This run uses the ASAP7 PDK with modified .lib files. The gates' delay, capacitance and power values were changed, so the results differ from those of the original ASAP7. The other PDK files (.lef, .gds, wire RC) are unchanged.

<file path="config.mk">
export PLATFORM = asap7
export DESIGN_NAME = top
export DESIGN_NICKNAME = d
export VERILOG_FILES = /design/src/rtl/top.sv
export SDC_FILE = /design/constraint.sdc
export NUM_CORES = 1
export LEC_CHECK = 0
export BUFFER_PORTS_ARGS = -buffer_cell BUFx2_ASAP7_75t_R
export CAP_MARGIN = 10
export CORE_ASPECT_RATIO = 1.5
export CORE_MARGIN = 1
export CORE_UTILIZATION = 59
export CORNER = TC
export CTS_BUF_LIST = BUFx8_ASAP7_75t_R BUFx16f_ASAP7_75t_R
export CTS_CLUSTER_SIZE = 28
export DETAILED_ROUTE_END_ITERATION = 8
export PLACE_DENSITY = 0.83
export SYNTH_ARGS = -nofsm -noshare
export SYNTH_HDL_FRONTEND = slang
export SYNTH_SLANG_ARGS = --single-unit
export TC_NLDM_LIB_FILES = /design/modified/asap7sc7p5t_AO_RVT_TT_nldm_211120.lib /design/modified/asap7sc7p5t_INVBUF_RVT_TT_nldm_220122.lib /design/modified/asap7sc7p5t_OA_RVT_TT_nldm_211120.lib /design/modified/asap7sc7p5t_SIMPLE_RVT_TT_nldm_211120.lib /design/modified/asap7sc7p5t_SEQ_RVT_TT_nldm_220123.lib
</file>
<file path="constraint.sdc">
# times in ps, capacitances in fF
create_clock -name clock -period 383 [get_ports clock]
set_input_delay 19.15 -clock clock [delete_from_list [all_inputs] [get_ports clock]]
set_output_delay 19.15 -clock clock [all_outputs]
set_load 3 [all_outputs]
</file>
<file path="src/rtl/top.sv">
// Self-stimulating LFSR/accumulator datapath with run-length stop and parity integrity check.
// Optional simulation trace of each active cycle when TOP_TRACE_EN is defined.
module top #(
  parameter int                 WIDTH      = 16,
  parameter logic [WIDTH-1:0]   LFSR_SEED  = 16'hACE1,
  parameter int                 RUN_CYCLES = 8
) (
  input  logic             clock,
  input  logic             reset,
  output logic [7:0]       cycle_cnt,
  output logic [WIDTH-1:0] lfsr_q,
  output logic [WIDTH-1:0] acc_q,
  output logic             done,
  output logic             err
);

  // x^16+x^14+x^13+x^11+1, right-shifting Galois form
  localparam logic [WIDTH-1:0] TAP_MASK = 16'hB400;
  localparam logic [7:0]       RUN_LAST = 8'(RUN_CYCLES);

  logic             parity_sh;
  logic             lockup;
  logic             parity_bad;
  logic             err_set;
  logic [7:0]       cnt_inc;
  logic [WIDTH-1:0] lfsr_nxt;
  logic [WIDTH-1:0] acc_nxt;

  always_comb begin
    lockup     = (lfsr_q == '0);
    cnt_inc    = cycle_cnt + 8'd1;
    parity_bad = ((^acc_q) != parity_sh);
    err_set    = parity_bad || (!done && lockup);
    // a zero LFSR contributes nothing and is replaced by the seed
    acc_nxt    = lockup ? acc_q : acc_q + lfsr_q;
    if (lockup)
      lfsr_nxt = LFSR_SEED;
    else
      lfsr_nxt = (lfsr_q >> 1) ^ (lfsr_q[0] ? TAP_MASK : '0);
  end

  always_ff @(posedge clock or negedge reset) begin
    if (!reset) begin
      cycle_cnt <= '0;
      lfsr_q    <= LFSR_SEED;
      acc_q     <= '0;
      done      <= 1'b0;
      err       <= 1'b0;
      parity_sh <= 1'b0;
    end else begin
      if (err_set)
        err <= 1'b1;
      if (!done) begin
        acc_q     <= acc_nxt;
        lfsr_q    <= lfsr_nxt;
        cycle_cnt <= cnt_inc;
        parity_sh <= ^acc_nxt;
        if (cnt_inc == RUN_LAST)
          done <= 1'b1;
      end
    end
  end

`ifdef TOP_TRACE_EN
  always @(posedge clock) begin
    if (reset) begin
      if (!done)
        $display("top: cycle_cnt=%0d lfsr_q=%h acc_q=%h", cycle_cnt, lfsr_q, acc_q);
      if (!done && cnt_inc == RUN_LAST)
        $display("top: run complete after %0d cycles", RUN_CYCLES);
      if (!err && err_set)
        $display("top: integrity error raised");
    end
  end
`else
`endif

endmodule

</file>
<file path="asap7_excerpts/config.mk">
# Some lines of asap7/config.mk
# The design's config.mk overrides what is set with ?=.
export DONT_USE_CELLS          = *x1p*_ASAP7* *xp*_ASAP7*
export DONT_USE_CELLS          += SDF* ICG*
export MIN_ROUTING_LAYER       ?= M2
export MIN_CLK_ROUTING_LAYER   ?= M4
export MAX_ROUTING_LAYER       ?= M7
</file>
<file path="asap7_excerpts/tech.lef">
# Some lines of asap7/lef/asap7_tech_1x_201209.lef
LAYER M2
  TYPE ROUTING ;
  DIRECTION HORIZONTAL ;
  WIDTH 0.018 ;
  PITCH 0.045 0.036 ;
END M2
LAYER M3
  TYPE ROUTING ;
  DIRECTION VERTICAL ;
  PITCH 0.036 ;
  WIDTH 0.018 ;
END M3
LAYER M4
  TYPE ROUTING ;
  DIRECTION HORIZONTAL ;
  PITCH 0.048 ;
  WIDTH 0.024 ;
END M4
LAYER M5
  TYPE ROUTING ;
  DIRECTION VERTICAL ;
  PITCH 0.048 ;
  WIDTH 0.024 ;
END M5
LAYER M6
  TYPE ROUTING ;
  DIRECTION HORIZONTAL ;
  PITCH 0.064 ;
  WIDTH 0.032 ;
END M6
LAYER M7
  TYPE ROUTING ;
  DIRECTION VERTICAL ;
  PITCH 0.064 ;
  WIDTH 0.032 ;
  TYPE ROUTING ;
  DIRECTION VERTICAL ;
END M7
# Some lines of asap7/lef/asap7sc7p5t_28_R_1x_220121a.lef
SITE asap7sc7p5t
  CLASS CORE ;
  SIZE 0.054 BY 0.270 ;
END asap7sc7p5t
</file>
<file path="asap7_excerpts/setRC.tcl">
# Some lines of asap7/setRC.tcl
# kohm/um and fF/um, for estimates until the routed wires are extracted.
set_layer_rc -layer M2 -resistance 4.62311E-02 -capacitance 1.84542E-01
set_layer_rc -layer M3 -resistance 3.63251E-02 -capacitance 1.53955E-01
set_layer_rc -layer M4 -resistance 2.03083E-02 -capacitance 1.89434E-01
set_layer_rc -layer M5 -resistance 1.93005E-02 -capacitance 1.71593E-01
set_layer_rc -layer M6 -resistance 1.18619E-02 -capacitance 1.76146E-01
set_layer_rc -layer M7 -resistance 1.25311E-02 -capacitance 1.47030E-01
set_wire_rc -signal -resistance 3.23151E-02 -capacitance 1.73323E-01
set_wire_rc -clock -resistance 5.13971E-02 -capacitance 1.44549E-01
</file>
<file path="asap7_excerpts/modified/cells.lib">
/* Modified .lib (not the original ASAP7 values) */
/* Excerpt of the modified library that the flow read. It holds, for a selection of cell families,
   the type with the most total area after synthesis of the first run. It also covers part of the
   worst setup path after layout of the first run. Some of that path's arcs have their delay table,
   with only the index points near the path's slews and loads. Of an arc's conditions, only those
   that set its delay on the path are kept. The other tables are samples, cut to their first index
   points. Units and nominal conditions, the same in each file, are given once. Everything else is
   left out. */
/* /design/modified/asap7sc7p5t_AO_RVT_TT_nldm_211120.lib (modified) */
library (asap7sc7p5t_AO_RVT_TT_nldm_211120) {
  delay_model : table_lookup;
  capacitive_load_unit (1,ff);
  leakage_power_unit : "1pW";
  time_unit : "1ps";
  voltage_unit : "1V";
  nom_voltage : 0.7;
  lu_table_template (delay_template_7x7_x1) {
    variable_1 : input_net_transition;
    variable_2 : total_output_net_capacitance;
  }
  cell (AOI21x1_ASAP7_75t_R) {
    area : 0.11664;
    leakage_power () {
      value : 53.3228;
    }
    pin (Y) {
      direction : output;
      function : "(!A1 * !B) + (!A2 * !B)";
      timing () {
        related_pin : "A2";
        timing_sense : negative_unate;
        timing_type : combinational;
        cell_rise (delay_template_7x7_x1) {
          index_1 ("10, 20");
          index_2 ("0.72, 1.44, 2.88");
          values ( \
            "7.9048, 9.85232, 13.6658", \
            "9.59908, 11.6754, 15.5157" \
          );
        }
      }
    }
    pin (A1) {
      direction : input;
      capacitance : 1.37952;
      rise_capacitance : 1.36255;
      fall_capacitance : 1.37952;
    }
    pin (A2) {
      direction : input;
      capacitance : 1.19448;
      rise_capacitance : 1.19448;
      fall_capacitance : 1.19346;
    }
    pin (B) {
      direction : input;
      capacitance : 1.40662;
      rise_capacitance : 1.40662;
      fall_capacitance : 1.40418;
    }
  }
}
/* /design/modified/asap7sc7p5t_INVBUF_RVT_TT_nldm_220122.lib (modified) */
library (asap7sc7p5t_INVBUF_RVT_TT_nldm_211120) {
  lu_table_template (delay_template_7x7_x1) {
    variable_1 : input_net_transition;
    variable_2 : total_output_net_capacitance;
  }
  cell (BUFx2_ASAP7_75t_R) {
    area : 0.0729;
    leakage_power () {
      value : 61.3917;
    }
    pin (Y) {
      direction : output;
      function : "A";
      timing () {
        related_pin : "A";
        timing_sense : positive_unate;
        timing_type : combinational;
        cell_rise (delay_template_7x7_x1) {
          index_1 ("5, 10, 20");
          index_2 ("1.44, 2.88, 5.76");
          values ( \
            "17.6533, 21.1095, 27.3377", \
            "19.5063, 22.89, 29.2323", \
            "22.8739, 26.2805, 32.4812" \
          );
        }
      }
    }
    pin (A) {
      direction : input;
      capacitance : 0.502222;
      rise_capacitance : 0.502222;
      fall_capacitance : 0.502176;
    }
  }
  cell (INVx1_ASAP7_75t_R) {
    area : 0.04374;
    leakage_power () {
      value : 38.3691;
    }
    pin (Y) {
      direction : output;
      function : "!A";
      timing () {
        related_pin : "A";
        timing_sense : negative_unate;
        timing_type : combinational;
        cell_rise (delay_template_7x7_x1) {
          index_1 ("20, 40");
          index_2 ("1.44, 2.88, 5.76");
          values ( \
            "10.5353, 14.6036, 22.3957", \
            "14.282, 19.4829, 27.5737" \
          );
        }
      }
    }
    pin (A) {
      direction : input;
      capacitance : 0.694319;
      rise_capacitance : 0.694319;
      fall_capacitance : 0.694005;
    }
  }
}
/* /design/modified/asap7sc7p5t_OA_RVT_TT_nldm_211120.lib (modified) */
library (asap7sc7p5t_OA_RVT_TT_nldm_211120) {
  lu_table_template (delay_template_7x7_x1) {
    variable_1 : input_net_transition;
    variable_2 : total_output_net_capacitance;
  }
  power_lut_template (power_template_7x7_x1) {
    variable_1 : input_transition_time;
    variable_2 : total_output_net_capacitance;
  }
  cell (OA21x2_ASAP7_75t_R) {
    area : 0.10206;
    leakage_power () {
      value : 104.915;
    }
    pin (Y) {
      direction : output;
      function : "(A1 * B) + (A2 * B)";
      timing () {
        related_pin : "A1";
        timing_sense : positive_unate;
        timing_type : combinational;
        cell_rise (delay_template_7x7_x1) {
          index_1 ("5, 10, 20");
          index_2 ("1.44, 2.88");
          values ( \
            "18.7211, 21.9943", \
            "20.0709, 23.3419", \
            "23.009, 26.2303" \
          );
        }
      }
      internal_power () {
        related_pin : "B";
        when : "(!A1 * A2)";
        rise_power (power_template_7x7_x1) {
          index_1 ("5, 10");
          index_2 ("1.44, 2.88");
          values ( \
            "0.0961139, 0.100759", \
            "0.0940649, 0.0985695" \
          );
        }
      }
    }
    pin (A1) {
      direction : input;
      capacitance : 0.626793;
      rise_capacitance : 0.618274;
      fall_capacitance : 0.626793;
    }
    pin (A2) {
      direction : input;
      capacitance : 0.660927;
      rise_capacitance : 0.659834;
      fall_capacitance : 0.660927;
    }
    pin (B) {
      direction : input;
      capacitance : 0.647099;
      rise_capacitance : 0.647099;
      fall_capacitance : 0.638575;
    }
  }
}
/* /design/modified/asap7sc7p5t_SIMPLE_RVT_TT_nldm_211120.lib (modified) */
library (asap7sc7p5t_SIMPLE_RVT_TT_nldm_211120) {
  lu_table_template (delay_template_7x7_x1) {
    variable_1 : input_net_transition;
    variable_2 : total_output_net_capacitance;
  }
  power_lut_template (power_template_7x7_x1) {
    variable_1 : input_transition_time;
    variable_2 : total_output_net_capacitance;
  }
  cell (AND3x1_ASAP7_75t_R) {
    area : 0.08748;
    leakage_power () {
      value : 34.2584;
    }
    pin (Y) {
      direction : output;
      function : "(A * B * C)";
      timing () {
        related_pin : "A";
        timing_sense : positive_unate;
        timing_type : combinational;
        cell_rise (delay_template_7x7_x1) {
          index_1 ("5, 10, 20");
          index_2 ("0.72, 1.44, 2.88");
          values ( \
            "20.37, 23.8876, 29.9034", \
            "21.5751, 25.1367, 31.0834", \
            "24.2405, 27.6998, 33.7051" \
          );
        }
      }
    }
    pin (A) {
      direction : input;
      capacitance : 0.766682;
      rise_capacitance : 0.765833;
      fall_capacitance : 0.766682;
    }
    pin (B) {
      direction : input;
      capacitance : 0.71892;
      rise_capacitance : 0.71892;
      fall_capacitance : 0.703431;
    }
    pin (C) {
      direction : input;
      capacitance : 0.717977;
      rise_capacitance : 0.717977;
      fall_capacitance : 0.70106;
    }
  }
  cell (FAx1_ASAP7_75t_R) {
    area : 0.20412;
    pin (CON) {
      direction : output;
      function : "(!A * !B) + (!A * !CI) + (!B * !CI)";
    }
    pin (SN) {
      direction : output;
      function : "(A * B * !CI) + (A * !B * CI) + (!A * B * CI) + (!A * !B * !CI)";
      timing () {
        related_pin : "A";
        timing_sense : non_unate;
        timing_type : combinational;
        cell_fall (delay_template_7x7_x1) {
          index_1 ("20, 40");
          index_2 ("0.72, 1.44, 2.88");
          values ( \
            "25.2784, 33.5055, 49.7439", \
            "28.255, 36.6217, 52.9477" \
          );
        }
      }
    }
    pin (A) {
      direction : input;
      capacitance : 1.71734;
      rise_capacitance : 1.71389;
      fall_capacitance : 1.71734;
    }
    pin (B) {
      direction : input;
      capacitance : 1.87691;
      rise_capacitance : 1.87611;
      fall_capacitance : 1.87691;
    }
    pin (CI) {
      direction : input;
      capacitance : 1.40479;
      rise_capacitance : 1.40276;
      fall_capacitance : 1.40479;
    }
  }
  cell (MAJx2_ASAP7_75t_R) {
    area : 0.13122;
    leakage_power () {
      value : 70.7908;
    }
    pin (Y) {
      direction : output;
      function : "(A * B) + (A * C) + (B * C)";
    }
    pin (A) {
      direction : input;
      capacitance : 0.561761;
      rise_capacitance : 0.561419;
      fall_capacitance : 0.561761;
    }
    pin (B) {
      direction : input;
      capacitance : 1.06005;
      rise_capacitance : 1.05164;
      fall_capacitance : 1.06005;
    }
    pin (C) {
      direction : input;
      capacitance : 0.901469;
      rise_capacitance : 0.901469;
      fall_capacitance : 0.900687;
    }
  }
  cell (NAND2x1_ASAP7_75t_R) {
    area : 0.08748;
    leakage_power () {
      value : 65.6896;
    }
    pin (Y) {
      direction : output;
      function : "(!A) + (!B)";
      timing () {
        related_pin : "A";
        timing_sense : negative_unate;
        timing_type : combinational;
        cell_rise (delay_template_7x7_x1) {
          index_1 ("5, 10");
          index_2 ("0.72, 1.44, 2.88");
          values ( \
            "8.61299, 11.0733, 15.8719", \
            "10.0368, 12.5778, 17.3604" \
          );
        }
      }
    }
    pin (A) {
      direction : input;
      capacitance : 1.02979;
      rise_capacitance : 1.02979;
      fall_capacitance : 0.99213;
    }
    pin (B) {
      direction : input;
      capacitance : 1.02994;
      rise_capacitance : 1.0284;
      fall_capacitance : 1.02994;
    }
  }
  cell (NOR2x1_ASAP7_75t_R) {
    area : 0.08748;
    leakage_power () {
      value : 51.6996;
    }
    pin (Y) {
      direction : output;
      function : "(!A * !B)";
      timing () {
        related_pin : "A";
        timing_sense : negative_unate;
        timing_type : combinational;
        cell_rise (delay_template_7x7_x1) {
          index_1 ("5, 10, 20");
          index_2 ("0.72, 1.44");
          values ( \
            "6.2674, 8.16202", \
            "7.28277, 9.19235", \
            "8.89489, 11.0198" \
          );
        }
      }
    }
    pin (A) {
      direction : input;
      capacitance : 1.09148;
      rise_capacitance : 1.05048;
      fall_capacitance : 1.09148;
    }
    pin (B) {
      direction : input;
      capacitance : 1.10873;
      rise_capacitance : 1.10873;
      fall_capacitance : 1.10603;
    }
  }
  cell (OR2x2_ASAP7_75t_R) {
    area : 0.08748;
    leakage_power () {
      value : 94.6172;
    }
    pin (Y) {
      direction : output;
      function : "(A) + (B)";
      timing () {
        related_pin : "A";
        timing_sense : positive_unate;
        timing_type : combinational;
        cell_rise (delay_template_7x7_x1) {
          index_1 ("5, 10, 20");
          index_2 ("1.44, 2.88, 5.76");
          values ( \
            "15.6997, 18.5624, 23.6835", \
            "17.1966, 20.0729, 25.1963", \
            "20.054, 22.8931, 28.0144" \
          );
        }
      }
    }
    pin (A) {
      direction : input;
      capacitance : 0.511784;
      rise_capacitance : 0.500413;
      fall_capacitance : 0.511784;
    }
    pin (B) {
      direction : input;
      capacitance : 0.525972;
      rise_capacitance : 0.525972;
      fall_capacitance : 0.524755;
    }
  }
  cell (TIEHIx1_ASAP7_75t_R) {
    area : 0.04374;
    leakage_power () {
      value : 0.57871;
    }
    pin (H) {
      direction : output;
      function : "1";
    }
  }
  cell (XNOR2x2_ASAP7_75t_R) {
    area : 0.16038;
    leakage_power () {
      value : 141.922;
    }
    pin (Y) {
      direction : output;
      function : "(A * B) + (!A * !B)";
      timing () {
        related_pin : "B";
        timing_sense : positive_unate;
        timing_type : combinational;
        when : "A";
        cell_fall (delay_template_7x7_x1) {
          index_1 ("5, 10");
          index_2 ("1.44, 2.88");
          values ( \
            "20.925, 23.8155", \
            "21.9145, 24.8118" \
          );
        }
      }
      timing () {
        related_pin : "B";
        timing_sense : negative_unate;
        timing_type : combinational;
        when : "!A";
        cell_fall (delay_template_7x7_x1) {
          index_1 ("5, 10");
          index_2 ("1.44, 2.88, 5.76");
          values ( \
            "27.3036, 30.227, 34.9801", \
            "28.4905, 31.3869, 36.1442" \
          );
        }
      }
      internal_power () {
        related_pin : "B";
        when : "!A";
        rise_power (power_template_7x7_x1) {
          index_1 ("5, 10, 20");
          index_2 ("1.44, 2.88, 5.76");
          values ( \
            "0.323196, 0.328369, 0.333452", \
            "0.320583, 0.325542, 0.330439", \
            "0.316735, 0.321694, 0.32687" \
          );
        }
      }
    }
    pin (A) {
      direction : input;
      capacitance : 1.03101;
      rise_capacitance : 1.0265;
      fall_capacitance : 1.03101;
    }
    pin (B) {
      direction : input;
      capacitance : 0.996769;
      rise_capacitance : 0.996769;
      fall_capacitance : 0.885916;
    }
  }
  cell (XOR2x2_ASAP7_75t_R) {
    area : 0.16038;
    pin (Y) {
      direction : output;
      function : "(A * !B) + (!A * B)";
      timing () {
        related_pin : "B";
        timing_sense : negative_unate;
        timing_type : combinational;
        when : "A";
        cell_rise (delay_template_7x7_x1) {
          index_1 ("5, 10, 20");
          index_2 ("1.44, 2.88, 5.76");
          values ( \
            "26.0276, 29.0598, 34.272", \
            "27.4199, 30.4524, 35.6443", \
            "30.1915, 33.2236, 38.431" \
          );
        }
      }
    }
    pin (A) {
      direction : input;
      capacitance : 0.976087;
      rise_capacitance : 0.889496;
      fall_capacitance : 0.976087;
    }
    pin (B) {
      direction : input;
      capacitance : 1.03035;
      rise_capacitance : 1.03035;
      fall_capacitance : 1.0222;
    }
  }
}
/* /design/modified/asap7sc7p5t_SEQ_RVT_TT_nldm_220123.lib (modified) */
library (asap7sc7p5t_SEQ_RVT_TT_nldm_220123) {
  lu_table_template (delay_template_7x7) {
    variable_1 : input_net_transition;
    variable_2 : total_output_net_capacitance;
  }
  power_lut_template (passive_power_template_7x1) {
    variable_1 : input_transition_time;
  }
  cell (DFFASRHQNx1_ASAP7_75t_R) {
    area : 0.37908;
    leakage_power () {
      value : 103.88;
    }
    pin (QN) {
      direction : output;
      function : "IQN";
      timing () {
        related_pin : "CLK";
        timing_sense : non_unate;
        timing_type : rising_edge;
        cell_fall (delay_template_7x7) {
          index_1 ("20, 40");
          index_2 ("2.88, 5.76");
          values ( \
            "52.7835, 62.5885", \
            "56.9209, 66.7289" \
          );
        }
      }
    }
    pin (CLK) {
      direction : input;
      capacitance : 0.569366;
      rise_capacitance : 0.569366;
      fall_capacitance : 0.567148;
      internal_power () {
        when : "(!D * !RESETN * !SETN * !QN)";
        rise_power (passive_power_template_7x1) {
          index_1 ("5, 10, 20");
          values ( \
            "0.275024, 0.272031, 0.267005" \
          );
        }
      }
    }
    pin (D) {
      direction : input;
      capacitance : 0.690865;
      rise_capacitance : 0.690865;
      fall_capacitance : 0.687269;
    }
    pin (RESETN) {
      direction : input;
      capacitance : 0.909942;
      rise_capacitance : 0.909942;
      fall_capacitance : 0.906909;
    }
    pin (SETN) {
      direction : input;
      capacitance : 1.32772;
      rise_capacitance : 1.32501;
      fall_capacitance : 1.32772;
    }
    ff (IQN,IQNN) {
      clear : "!SETN";
      clocked_on : "CLK";
      next_state : "!D";
      preset : "!RESETN";
    }
  }
}
</file>
The following results are with the modified .lib, not the original.
* Word level (Yosys, flattened, before mapping)
Index checks and enable logic that the tools add are counted.
** Storage, ports and cells
- Bits of input ports :: 2
- Latch bits :: 0
- Word-level logic and storage cells :: 22
- Bits in registers :: 43
- ROM bits :: 0
- Bits in writable memories :: 0
- Memories :: 0
** Cells by class
- Muxes and demuxes :: 5
- Reductions and logical operators :: 6
- Multiply operators :: 0
- Div/mod/pow operators :: 0
- Bitwise operators :: 1
- Magnitude comparators :: 0
- $add $sub $neg :: 2
- Equality and inequality tests :: 2
- Shift-type cells :: 0
** Operators with widths (number)
- $mux 16 :: 3
- $reduce_xor 16->1 :: 2
- $add 16x16->16 :: 1
- $logic_not 16->1 :: 1
- $xor 15x16->16 :: 1
- $add 8x1->8 const B :: 1
- $eq 8x4->1 const B :: 1
- $mux 1 :: 2
- $logic_and 1x1->1 :: 1
- $logic_not 1->1 :: 1
- $logic_or 1x1->1 :: 1
- $ne 1x1->1 :: 1

* Logic depth before layout (Yosys ltp)
Gate-level depths: netlist of the first run.
- Depth after elaboration :: 4
- Gate-level depth with buffers :: 14
- Gate-level depth less buffers :: 13

* Worst setup path before layout of the first run
OpenSTA, ideal clock, no wires.
- Path type :: register -> register
- From :: reg lfsr_q[1]
- To :: reg parity_sh
- Buffers on the path :: 0
- Period minus slack after synthesis :: 356.7 ps
- Required time :: 368.5 ps
- Arrival time :: 342.1 ps
- Cell stages (with the launch flop) :: 14
- Setup slack :: 26.3 ps
- Setup time :: 14.5 ps
- Cell sequence :: DFFASRHQNx1 -> INVx1 -> FAx1 -> XNOR2x2 -> XNOR2x2 -> XNOR2x1 -> XOR2x2 -> XNOR2x2 -> XNOR2x2 -> XNOR2x1 -> XNOR2x1 -> XNOR2x1 -> XNOR2x1 -> AOI21x1
** Between the ends
- Cells in the longest elaborated chain, start to end :: 3
- Elaborated cells between the ends (all ways) :: 4
- Classes of those cells :: 1 x add/sub; 1 x mux; 2 x reduce/logical
** Ends and longest elaborated chain
- start: declaration :: RTL line 11 : output logic [WIDTH-1:0] lfsr_q,
- start signal: assignment :: RTL line 55 : lfsr_q <= lfsr_nxt;
- $add 16x16->16 / $logic_not 16->1 (equally long branches) :: RTL line 35, 30
- $mux 16 * :: RTL line 35 : acc_nxt = lockup ? acc_q : acc_q + lfsr_q;
- $reduce_xor 16->1 * :: RTL line 57 : parity_sh <= ^acc_nxt;
- end signal: assignment :: RTL line 57
- end: declaration :: RTL line 21 : logic parity_sh;
Mark *: on every way between the ends. The rest lies on a longest branch, timed or not.
A chain may end at the register's enable or synchronous reset.

* Worst setup path in the final report of the first run
Same ends and word-level chain as after synthesis.

* The excerpt's cells in the synthesized netlist of the first run
** Instances and area
- DFFASRHQNx1 :: number 43, total area 16.300 um^2
- XNOR2x2 :: number 42, total area 6.736 um^2
- XOR2x2 :: number 16, total area 2.566 um^2
- OA21x2 :: number 25, total area 2.552 um^2
- NAND2x1 :: number 25, total area 2.187 um^2
- INVx1 :: number 46, total area 2.012 um^2
- BUFx2 :: number 25, total area 1.822 um^2
- MAJx2 :: number 10, total area 1.312 um^2
- AOI21x1 :: number 9, total area 1.050 um^2
- AND3x1 :: number 11, total area 0.962 um^2
- OR2x2 :: number 10, total area 0.875 um^2
- NOR2x1 :: number 4, total area 0.350 um^2
- FAx1 :: number 1, total area 0.204 um^2
- TIEHIx1 :: number 1, total area 0.044 um^2
- types not in the excerpt (20) :: number 74, total area 9.112 um^2
- all cells :: number 342, total area 48.085 um^2

* Slew, load and delay along the final worst setup path of the first run
Extracted parasitics: loads include the wires, and delays are computed at the effective capacitance, not at the whole load.
** Launch
- Path type :: register -> register
- Clock arrival at the launching flip-flop :: 51.2 ps
** Arcs
- DFFASRHQNx1 :: timing arc CLK to QN, transitions rise to fall, wire delay to the input 0.0 ps, input transition 21.0 ps, fanout 5, load 3.63 fF, cell delay 55.4 ps
- INVx1 :: timing arc A to Y, transitions fall to rise, wire delay to the input 0.2 ps, input transition 32.3 ps, fanout 3, load 3.27 fF, cell delay 18.6 ps
- FAx1 :: timing arc A to SN, transitions rise to fall, wire delay to the input 0.2 ps, input transition 24.7 ps, fanout 2, load 2.13 fF, cell delay 41.7 ps
- XNOR2x2 :: timing arc B to Y, transitions fall to rise, wire delay to the input 0.2 ps, input transition 40.3 ps, fanout 1, load 1.10 fF, cell delay 29.5 ps
- XNOR2x2 :: timing arc B to Y, transitions rise to fall, wire delay to the input 0.1 ps, input transition 9.3 ps, fanout 1, load 1.73 fF, cell delay 28.9 ps
- XNOR2x1 :: timing arc A to Y, transitions fall to fall, wire delay to the input 0.1 ps, input transition 10.4 ps, fanout 1, load 1.18 fF, cell delay 16.7 ps
- XOR2x2 :: timing arc B to Y, transitions fall to rise, wire delay to the input 0.1 ps, input transition 11.3 ps, fanout 1, load 1.06 fF, cell delay 26.9 ps
- XNOR2x2 :: timing arc B to Y, transitions rise to fall, wire delay to the input 0.1 ps, input transition 8.7 ps, fanout 1, load 1.00 fF, cell delay 27.3 ps
- XNOR2x2 :: timing arc B to Y, transitions fall to fall, wire delay to the input 0.1 ps, input transition 8.3 ps, fanout 1, load 1.63 fF, cell delay 21.9 ps
- XNOR2x1 :: timing arc B to Y, transitions fall to fall, wire delay to the input 0.1 ps, input transition 10.1 ps, fanout 1, load 1.79 fF, cell delay 18.1 ps
- XNOR2x1 :: timing arc A to Y, transitions fall to fall, wire delay to the input 0.1 ps, input transition 14.3 ps, fanout 1, load 1.67 fF, cell delay 18.9 ps
- XNOR2x1 :: timing arc A to Y, transitions fall to fall, wire delay to the input 0.1 ps, input transition 13.7 ps, fanout 1, load 1.79 fF, cell delay 19.0 ps
- XNOR2x1 :: timing arc B to Y, transitions fall to fall, wire delay to the input 0.1 ps, input transition 14.8 ps, fanout 1, load 1.27 fF, cell delay 18.1 ps
- AOI21x1 :: timing arc A2 to Y, transitions fall to rise, wire delay to the input 0.1 ps, input transition 12.1 ps, fanout 1, load 0.82 fF, cell delay 8.5 ps
** End of the path
- Arrival time :: 402.6 ps
- Required time :: 420.7 ps
- Setup slack :: 18.1 ps

The following results are with the modified .lib, not the original.
==> results of run 1 <==
[state kept, by name (all words and copies together), names as in the netlist]
| name | cells |
|---|---|
| acc_q | 16 |
| cycle_cnt | 8 |
| done | 1 |
| err | 1 |
| lfsr_q | 16 |
| parity_sh | 1 |
[cell families (layout without fill, tap and decap cells)]
| logic type | after synthesis | after routing | share of synthesized area, % |
|---|---|---|---|
| flops | 43 | 43 | 33.9 |
| compound gates | 58 | 58 | 14.1 |
| simple gates | 72 | 72 | 13.4 |
| other cells | 1 | 43 | 0.0910 |
| xor+xnor | 72 | 72 | 24.4 |
| buf+inv | 85 | 104 | 10.9 |
| fa+ha+maj | 11 | 11 | 3.15 |
[Yosys cell counts (4+ instances only)]
cell	count
NOR2x1	4
XNOR2x2	42
OR3x1	4
DFFASRHQNx1	43
XNOR2x1	13
OAI21x1	4
XOR2x2	16
AOI21x1	9
OR2x2	10
AND2x2	10
OA21x2	25
BUFx3	11
BUFx2	25
AND3x1	11
AO21x1	7
INVx1	46
NAND2x1	25
MAJx2	10
AND4x1	4
[per-layer routing]
metal / vias to the layer above / track usage (%) / routed length [um]
M4: 26 / 2.52 / 61
M1: 1116 / - / -
M3: 131 / 21.7 / 490
M6: 0 / 0 / 0
M2: 1682 / 16.2 / 259
M7: - / 0 / 0
M5: 0 / 2.63 / 23
[final timing paths]
kind,endpoint,slack (ps),cells after the start
max,parity_sh,18,13
min,acc_q[8],13,1
max reg2reg,parity_sh,18,13
min reg2reg,lfsr_q[15],55,1
max in group asynchronous,cycle_cnt[7],266,2
min in group clock,lfsr_q[15],55,1
[worst max-delay path: cells and delay by family (launching register included)]
family,cells,cell delay [ps]
compound gates,1,9
xor+xnor,10,225
fa+ha+maj,1,42
buf+inv,1,19
flops,1,55
[where the power goes]
part	switching [uW]	internal (uW)
clock	59.5	61.4
sequential	0	93.1
combinational	6.82	0.330
[cell type report]
type | count | area share [%]
clock buffers | 6 | 2.21
clock inverters | 2 | 0.404
inverters | 46 | 3.71
multi-input cells | 213 | 48.9
flip-flops and latches | 43 | 30.1
well taps | 80 | 4.30
tie cells | 43 | 3.47
repair buffers | 50 | 6.91
[per-stage QoR]
| stage | power [uW] | util [%] | setup WS, ps | instances |
|---|---|---|---|---|
| after global placement | 103 | 66.5 | 24.1 | 475 |
| after global routing | 227 | 68.3 | 10.1 | 483 |
| final | 221 | 68.3 | 18.1 | 483 |
| after detailed placement | 103 | 66.5 | 17.2 | 475 |
| after floorplan | 99.6 | - | 26.3 | 384 |
| after CTS | 222 | 68.3 | 18.6 | 483 |
==> impl_metrics.yaml, run 1 <==
placement:
  dp.final_hpwl_um: 643
  routabilityCongestion: 0.554
  place_area_um2: 52.8
  io_buffers: 43
critical_path:
  crit_required_ps: 421
  critPathKind: "reg2reg"
  crit_path_frequent_cell: "XNOR2x1"
  startpoint: "lfsr_q[1]"
  cp.arrival_ps: 403
  cp-end-kind: "register"
  r2r-start: "lfsr_q[1]"
  crit_fanout: 5
  cpPeakStageDelay_ps: 55
  start_kind: "register"
  crit_chain: "INVx1, FAx1, XNOR2x2, XNOR2x2, XNOR2x1, XOR2x2, XNOR2x2, XNOR2x2, XNOR2x1, XNOR2x1, XNOR2x1, XNOR2x1, AOI21x1"
  worst_path_max_delay_cell: "DFFASRHQNx1"
cts:
  clock_latency_ps: 53
  tritoncts: "done"
  clock-sinks: 43
  clock_path_buffers: 2
  clk_pin_slew_ps: 21
  cts_setup_buffers: 0
  cts_resized: 0
  cts_hold_buf: 0
  htree_num_levels: 2
  cts_buffers: 5
  root_buffer: "BUFx8"
route:
  wl_um: 835
  vias: 2955
  drt_iter0_drc: 35
  wl_per_cell_um: 1.73
  first_pass_iters: 3
  ant_nets: 0
  drcViolationCount: 0
  viasPerCell: 6.12
yosys:
  ys_ff_latch: 43
  synth.avg_cell_area_um2: 0.141
  synth_area_leaders: "DFFASRHQNx1 34%, XNOR2x2 14%, XOR2x2 5.3%, OA21x2 5.3%, XNOR2x1 4.7%"
  synth-seq-area-share_pct: 33.9
  synth_warnings: 1
  synth_cells: 342
  syn_area_um2: 48.1
  synth.distinct_cells: 34
  synth_largest_area_cell: "DFFASRHQNx1"
  synthFlopType: "DFFASRHQNx1"
  synth_top_area_share_pct: 33.9
  async_flop_share_pct: 100
cells_and_area:
  num-fill-cells: 406
  antenna_cells: 0
  multiInputGateArea_um2: 26.5
  design_area_um2: 54.2
  seq_area_um2: 16.3
  drive_gt1_share_pct: 44.4
  fin_nets: 405
  final_common_cell: "INVx1"
  most-common-layout-cells: "46 x INVx1, 43 x DFFASRHQNx1, 43 x TIEHIx1, 43 x BUFx2, 42 x XNOR2x2"
  area_delta_synth_final_pct: 12.7
timing:
  setup_viol_count_final: 0
  fmax_ghz: 2.74
  tightest_slew_ps: 201
  finalSetupTns_ps: 0
  fin_crit_sh_pct: 95.3
  max-slew-margin-rel_pct: 37.0
  rsz0062_at_grt: "false"
  period_needed_ps: 365
  hold_viol_final: 0
  drv_slew: 0
  holdWs_ps: 12.7
  clock_skew_ps: 4.09
status:
  outcome: "completed"
floorplanning:
  rows: 40
  io-pin-count: 44
  die_h_um: 13.1
  die_area_um2: 122
  initial_core_util_pct: 60.6
  coreArea_um2: 79.3
  die_x_um: 9.37
hold_path:
  hp-class: "in2async"
pwr:
  power_density_mw_per_mm2: 4080
  irDropWorstVdd_uv: 2280
  power_leakage_uw: 0.0292
global_route:
  grt_overflow_total: 0
  grt_max_degree: 47
  grt_pass1_vias: 2946
  grt_pass1_wl_mm: 1.38
  grt.total_usage_pct: 8.94
flow_run:
  drv_cap: 0
Note: power is estimated with default switching activity, not from simulation.
==> run 2: changes to the inputs <==
--- a/config.mk
+++ b/config.mk
@@ -8,13 +8,13 @@
 export BUFFER_PORTS_ARGS = -buffer_cell BUFx2_ASAP7_75t_R
 export CAP_MARGIN = 10
 export CORE_ASPECT_RATIO = 1.5
-export CORE_MARGIN = 1
 export CORE_UTILIZATION = 59
 export CORNER = TC
 export CTS_BUF_LIST = BUFx8_ASAP7_75t_R BUFx16f_ASAP7_75t_R
 export CTS_CLUSTER_SIZE = 28
 export DETAILED_ROUTE_END_ITERATION = 8
-export PLACE_DENSITY = 0.83
+export GPL_TIMING_DRIVEN = 0
+export PLACE_DENSITY_LB_ADDON = 0.1
 export SYNTH_ARGS = -nofsm -noshare
 export SYNTH_HDL_FRONTEND = slang
 export SYNTH_SLANG_ARGS = --single-unit
The following results are with the modified .lib, not the original.
==> run 2 against run 1 <==
Compared with the run above:
- sequential power is essentially flat
- worst hold slack better by 11 ps
- first-iteration DRC count rose by 69%
- global-route usage rose by 0.28 points
- final cell count up 7.7%
- core utilization grew 3.7 points
- setup slack worse by 7.4 ps
- clock skew grew 0.70 ps
- critical path depth is 1 higher
- count of clock-buffer cells in the layout did not move
- combinational power is 3.2% lower
- highest routed layer unchanged
==> impl_metrics.yaml, run 2 (synthesized netlist as in run 1, its figures left out) <==
route:
  drt_iter0_drc: 59
  ant_nets: 0
  wl_per_cell_um: 1.71
  wl_um: 889
  vias: 3109
  drcViolationCount: 0
  viasPerCell: 5.98
  first_pass_iters: 5
critical_path:
  crit_family: "XOR/XNOR gates"
  crit_required_ps: 421
  crit_path_frequent_cell: "XNOR2x1"
  crit_chain: "BUFx6f, NOR2x1, FAx1, XNOR2x2, XNOR2x2, XNOR2x1, XOR2x2, XNOR2x2, XNOR2x2, XNOR2x1, XNOR2x1, XNOR2x1, XNOR2x1, AOI21x1"
  cp.arrival_ps: 410
  cpPeakStageDelay_ps: 46
  worst_path_max_delay_cell: "DFFASRHQNx1"
  critPathKind: "reg2reg"
  crit_fanout: 5
  start_kind: "register"
  cp-end-kind: "register"
  crit_buf_inv: 1
pwr:
  p_sw_share_pct: 28.7
  p_sw_uw: 61.5
  clockPowerShare_pct: 53.3
  internal_power_uw: 153
  irDropWorstVdd_uv: 1980
  power_leakage_uw: 0.0320
  seq_power_share_pct: 43.5
  pwr-share-comb_pct: 3.2
  power_density_mw_per_mm2: 3750
cells_and_area:
  drive_gt1_share_pct: 49.1
  multiInputGateArea_um2: 26.5
  area_delta_synth_final_pct: 18.9
  num-fill-cells: 457
  reg.largest.list: "acc_q (16), lfsr_q (16), cycle_cnt (8)"
  fin_util_pct: 72.1
  antenna_cells: 0
  seq_area_um2: 16.3
  final_cells: 520
  final_common_cell: "BUFx2"
  fin_nets: 442
  most-common-layout-cells: "68 x BUFx2, 46 x INVx1, 43 x DFFASRHQNx1, 43 x TIEHIx1, 42 x XNOR2x2"
timing:
  rsz0062_at_grt: "false"
  tightest_slew_ps: 265
  drv_slew: 0
  fmax_ghz: 2.69
  max-slew-margin-rel_pct: 17.3
  worst_slack_ps: 10.7
  fin_crit_sh_pct: 97.2
  setup_viol_count_final: 0
  finalSetupTns_ps: 0
  clock_skew_ps: 4.79
  period_needed_ps: 372
  hold_viol_final: 0
floorplanning:
  initial_core_util_pct: 60.6
  io-pin-count: 44
  die_area_um2: 122
  rows: 40
  coreArea_um2: 79.3
  die_x_um: 9.37
  die_h_um: 13.1
global_route:
  grt.total_usage_pct: 9.22
  grt_pass1_wl_mm: 1.41
  grt_max_degree: 44
  grt_overflow_total: 0
  grt_pass1_vias: 3000
cts:
  cts_hold_buf: 0
  cts_buffers: 5
  htree_num_levels: 2
  tritoncts: "done"
  clock_latency_ps: 53
  root_buffer: "BUFx8"
  clock-sinks: 43
  cts_resized: 0
  clock_path_buffers: 2
  clk_pin_slew_ps: 20
placement:
  place_inst: 507
  dp.final_hpwl_um: 679
  io_buffers: 43
  pre_cts_slack_ps: 1.98
  routabilityCongestion: 0.565
hold_path:
  hp-class: "in2async"
status:
  outcome: "completed"
flow_run:
  drv_cap: 0
==> run 2: power by group through the flow <==
stage	sequential, uW	clock (uW)	combinational, uW
6_report	93.3	114	6.94
5_1_grt	93.2	119	7.49
4_1_cts	93.4	115	6.88
3_5_place_dp	96.2	0	6.88
3_3_place_gp	96.2	0	6.83
2_1_floorplan	96.1	0	3.46
==> run 2: through the flow <==
| step | power [uW] | instance area [um^2] | hold WS [ps] |
|---|---|---|---|
| final | 215 | 57.2 | 24.1 |
| after global routing | 220 | 57.2 | 29.3 |
| after floorplan | 99.6 | 49.9 | -0.317 |
| after global placement | 103 | 55.4 | 57.9 |
| after detailed placement | 103 | 55.4 | 58.2 |
| after CTS | 215 | 56.8 | 33.6 |
==> run 2: final timing paths <==
check,cells past startpoint,slack (ps),startpoint,to
max,14,11,lfsr_q[0],parity_sh
min,1,24,reset,acc_q[13]
max in group asynchronous,1,266,reset,lfsr_q[6]
max reg2reg,14,11,lfsr_q[0],parity_sh
min reg2reg,2,58,err,err
min in group clock,2,58,err,err
==> run 2: area by class of cell <==
type | instances | area share [%]
flip-flops and latches | 43 | 28.5
multi-input cells | 213 | 46.4
tie cells | 43 | 3.29
clock inverters | 2 | 0.230
clock buffers | 6 | 2.09
well taps | 80 | 4.08
inverters | 46 | 3.52
plain buffers | 39 | 5.64
repair buffers | 48 | 6.25
==> run 2: worst register-to-register path, stage by stage (launching register included) <==
cell	delay (ps)
DFFASRHQNx1	46
BUFx6f	23
NOR2x1	11
FAx1	37
XNOR2x2	29
XNOR2x2	29
XNOR2x1	17
XOR2x2	29
XNOR2x2	29
XNOR2x2	22
XNOR2x1	19
XNOR2x1	21
XNOR2x1	20
XNOR2x1	19
AOI21x1	10
==> run 2: what timing repair did <==
item	in CTS	in global routing
pin swaps	1	1
endpoints found under the setup margin	1	1
hold endpoints to repair	0	0
setup buffers	1	4
==> run 2: routing by layer <==
layer	wire length [um]	vias up	global-route usage, %
M5	31	0	3.40
M6	0	0	0
M4	61	33	2.15
M7	0	-	0
M2	304	1744	17.8
M3	491	143	21.3
M1	-	1189	-
==> run 3: changes to the inputs <==
--- a/config.mk
+++ b/config.mk
@@ -5,13 +5,14 @@
 export SDC_FILE = /design/constraint.sdc
 export NUM_CORES = 1
 export LEC_CHECK = 0
+export ABC_AREA = 1
 export BUFFER_PORTS_ARGS = -buffer_cell BUFx2_ASAP7_75t_R
 export CAP_MARGIN = 10
 export CORE_ASPECT_RATIO = 1.5
-export CORE_UTILIZATION = 59
+export CORE_UTILIZATION = 25
 export CORNER = TC
 export CTS_BUF_LIST = BUFx8_ASAP7_75t_R BUFx16f_ASAP7_75t_R
-export CTS_CLUSTER_SIZE = 28
+export CTS_CLUSTER_SIZE = 30
 export DETAILED_ROUTE_END_ITERATION = 8
 export GPL_TIMING_DRIVEN = 0
 export PLACE_DENSITY_LB_ADDON = 0.1
The following results are with the modified .lib, not the original.
==> run 3 against run 2 <==
Compared with the run above:
- setup slack improved by 45 ps
- design area is 26% higher
- fmax is 14% higher
- critical endpoint unchanged
- largest cell class unchanged
- highest routed layer unchanged
==> impl_metrics.yaml, run 3 <==
status:
  outcome: "completed"
route:
  vias: 3933
  wl_mm: 1.48
  route.m4.wl_um: 51
  wl_per_cell_um: 2.09
  drcViolationCount: 0
  top_layer: "M5"
  viasPerCell: 5.56
  first_pass_iters: 2
  ant_nets: 0
  dr_wl_m3_um: 870
  drt_iter0_drc: 49
  wirelength_m2_um: 528
yosys:
  synthFlopType: "DFFASRHQNx1"
  async_flop_share_pct: 100
  synth_cells: 475
  synth-seq-area-share_pct: 26.4
  ys_ff_latch: 43
  synth.avg_cell_area_um2: 0.130
  synth_top_area_share_pct: 26.4
  yosysMostFrequentCell: "NOR2x1"
  syn_area_um2: 61.7
  synth.distinct_cells: 38
  synth_warnings: 1
  synth.top_cells.by_count: "84 x NOR2x1, 62 x INVx1, 43 x DFFASRHQNx1"
  synth_largest_area_cell: "DFFASRHQNx1"
  synth_area_leaders: "DFFASRHQNx1 26%, NOR2x1 12%, XOR2x2 9.9%, AOI21x1 5.9%, AO21x1 5.4%"
timing:
  drv_slew: 0
  setup_viol_count_final: 0
  hold_viol_final: 0
  fmax_ghz: 3.06
  rsz0062_at_grt: "false"
  period_needed_ps: 327
  max-slew-margin-rel_pct: 9.36
  fin_crit_sh_pct: 85.5
  tightest_slew_ps: 290
  clock_skew_ps: 3.51
  finalSetupTns_ps: 0
cts:
  clock_path_buffers: 2
  clk_pin_slew_ps: 21
  htree_num_levels: 2
  cts_resized: 0
  tritoncts: "done"
  clock_latency_ps: 53
  cts_hold_buf: 0
  root_buffer: "BUFx8"
  clock-sinks: 43
  cts_setup_buffers: 0
  cts_buffers: 5
critical_path:
  worstRegToRegCells: 13
  crit_buf_inv: 2
  worst_path_max_delay_cell: "FAx1"
  cp.depth: 13
  start_kind: "register"
  crit_required_ps: 422
  crit_family: "XOR/XNOR gates"
  cp-end-kind: "register"
  critPathKind: "reg2reg"
  crit_chain: "BUFx3, INVx1, FAx1, XOR2x2, XOR2x1, XOR2x1, AOI21x1, NOR2x1, XOR2x1, NAND2x1, AOI21x1, NOR2x1, AOI21x1"
  crit_fanout: 6
  cpPeakStageDelay_ps: 52
  cp.arrival_ps: 366
cells_and_area:
  fin_util_pct: 29.8
  final_cells: 708
  seq_area_um2: 16.3
  design_area_um2: 72.1
  final_common_cell: "NOR2x1"
  most-common-layout-cells: "84 x NOR2x1, 62 x INVx1, 58 x BUFx2"
  reg.largest.list: "acc_q (16), lfsr_q (16), cycle_cnt (8)"
  multiInputGateArea_um2: 37.9
  num-fill-cells: 1197
  fin_nets: 570
  drive_gt1_share_pct: 34.0
  antenna_cells: 0
  area_delta_synth_final_pct: 16.9
global_route:
  grt_overflow_total: 0
  grt_max_degree: 44
  grt_pass1_vias: 3927
  grt_pass1_wl_mm: 2.26
  grt.total_usage_pct: 5.86
placement:
  routabilityCongestion: 0.535
  io_buffers: 43
  place_inst: 700
  dp.final_hpwl_mm: 1.23
  place_area_um2: 70.7
flow_run:
  drv_cap: 0
pwr:
  irDropWorstVdd_uv: 2460
  power_density_mw_per_mm2: 3060
  power_leakage_uw: 0.0392
  power_uw: 221
floorplanning:
  die_x_um: 14.8
  die_area_um2: 315
  io-pin-count: 44
  coreArea_um2: 242
  initial_core_util_pct: 25.5
  rows: 70
  die_h_um: 21.2
hold_path:
  hp-class: "in2async"
[run 3: cell types whose count changed after synthesis, sizes merged, moves of 19 or more]
cell / delta
NOR2: +98
INV: +25
XOR2: +29
AO21: +32
XNOR2: -35
AOI21: +22
OA21: -19
[run 3: metal layers]
| layer | vias up | GRT usage [%] |
|---|---|---|
| M6 | 0 | 0 |
| M5 | 0 | 1.35 |
| M7 | - | 0 |
| M2 | 2256 | 11.1 |
| M4 | 27 | 1.27 |
| M3 | 96 | 14.2 |
| M1 | 1554 | - |
[run 3: cell families after synthesis]
group / Yosys count / synth area share [%]
buffers and inverters: 110 / 12.0
flip-flops: 43 / 26.4
XOR/XNOR: 66 / 17.6
AO/OA/AOI/OAI: 87 / 15.0
AND/OR/NAND/NOR: 162 / 27.5
other: 1 / 0.0709
adder cells (fa/ha/maj): 6 / 1.39
[run 3: final cells by class]
class                   count  share of cell area [%]
multi-input cells         321                    52.6
plain buffers              39                    5.72
repair buffers             43                    4.35
well taps                 140                    5.66
clock inverters             2                   0.243
inverters                  71                    4.53
tie cells                  43                    2.61
clock buffers               6                    1.66
flip-flops and latches     43                    22.6
[run 3: path summary, 6_finish.rpt]
kind                              start            to  slack, ps
hold / removal                    reset      acc_q[0]         27
min in group clock         cycle_cnt[7]  cycle_cnt[7]         56
hold reg to reg            cycle_cnt[7]  cycle_cnt[7]         56
max in group asynchronous         reset    lfsr_q[13]        250
setup reg to reg              lfsr_q[1]     parity_sh         56
setup / recovery              lfsr_q[1]     parity_sh         56
[run 3: power breakdown]
part           total (uW)  leakage, uW  switching, uW  internal [uW]
Sequential           93.2      0.00265              0           93.2
Combinational        7.15       0.0357           6.98          0.136
Clock                 121     0.000921           59.9           60.6
[run 3: through the flow]
stage	hold slack (ps)	setup WS (ps)
4_1_cts	30.7	52.7
2_1_floorplan	-0.317	80.3
3_3_place_gp	55.4	56.2
3_5_place_dp	56.9	55.2
6_report	27.5	55.7
5_1_grt	30.4	44.1
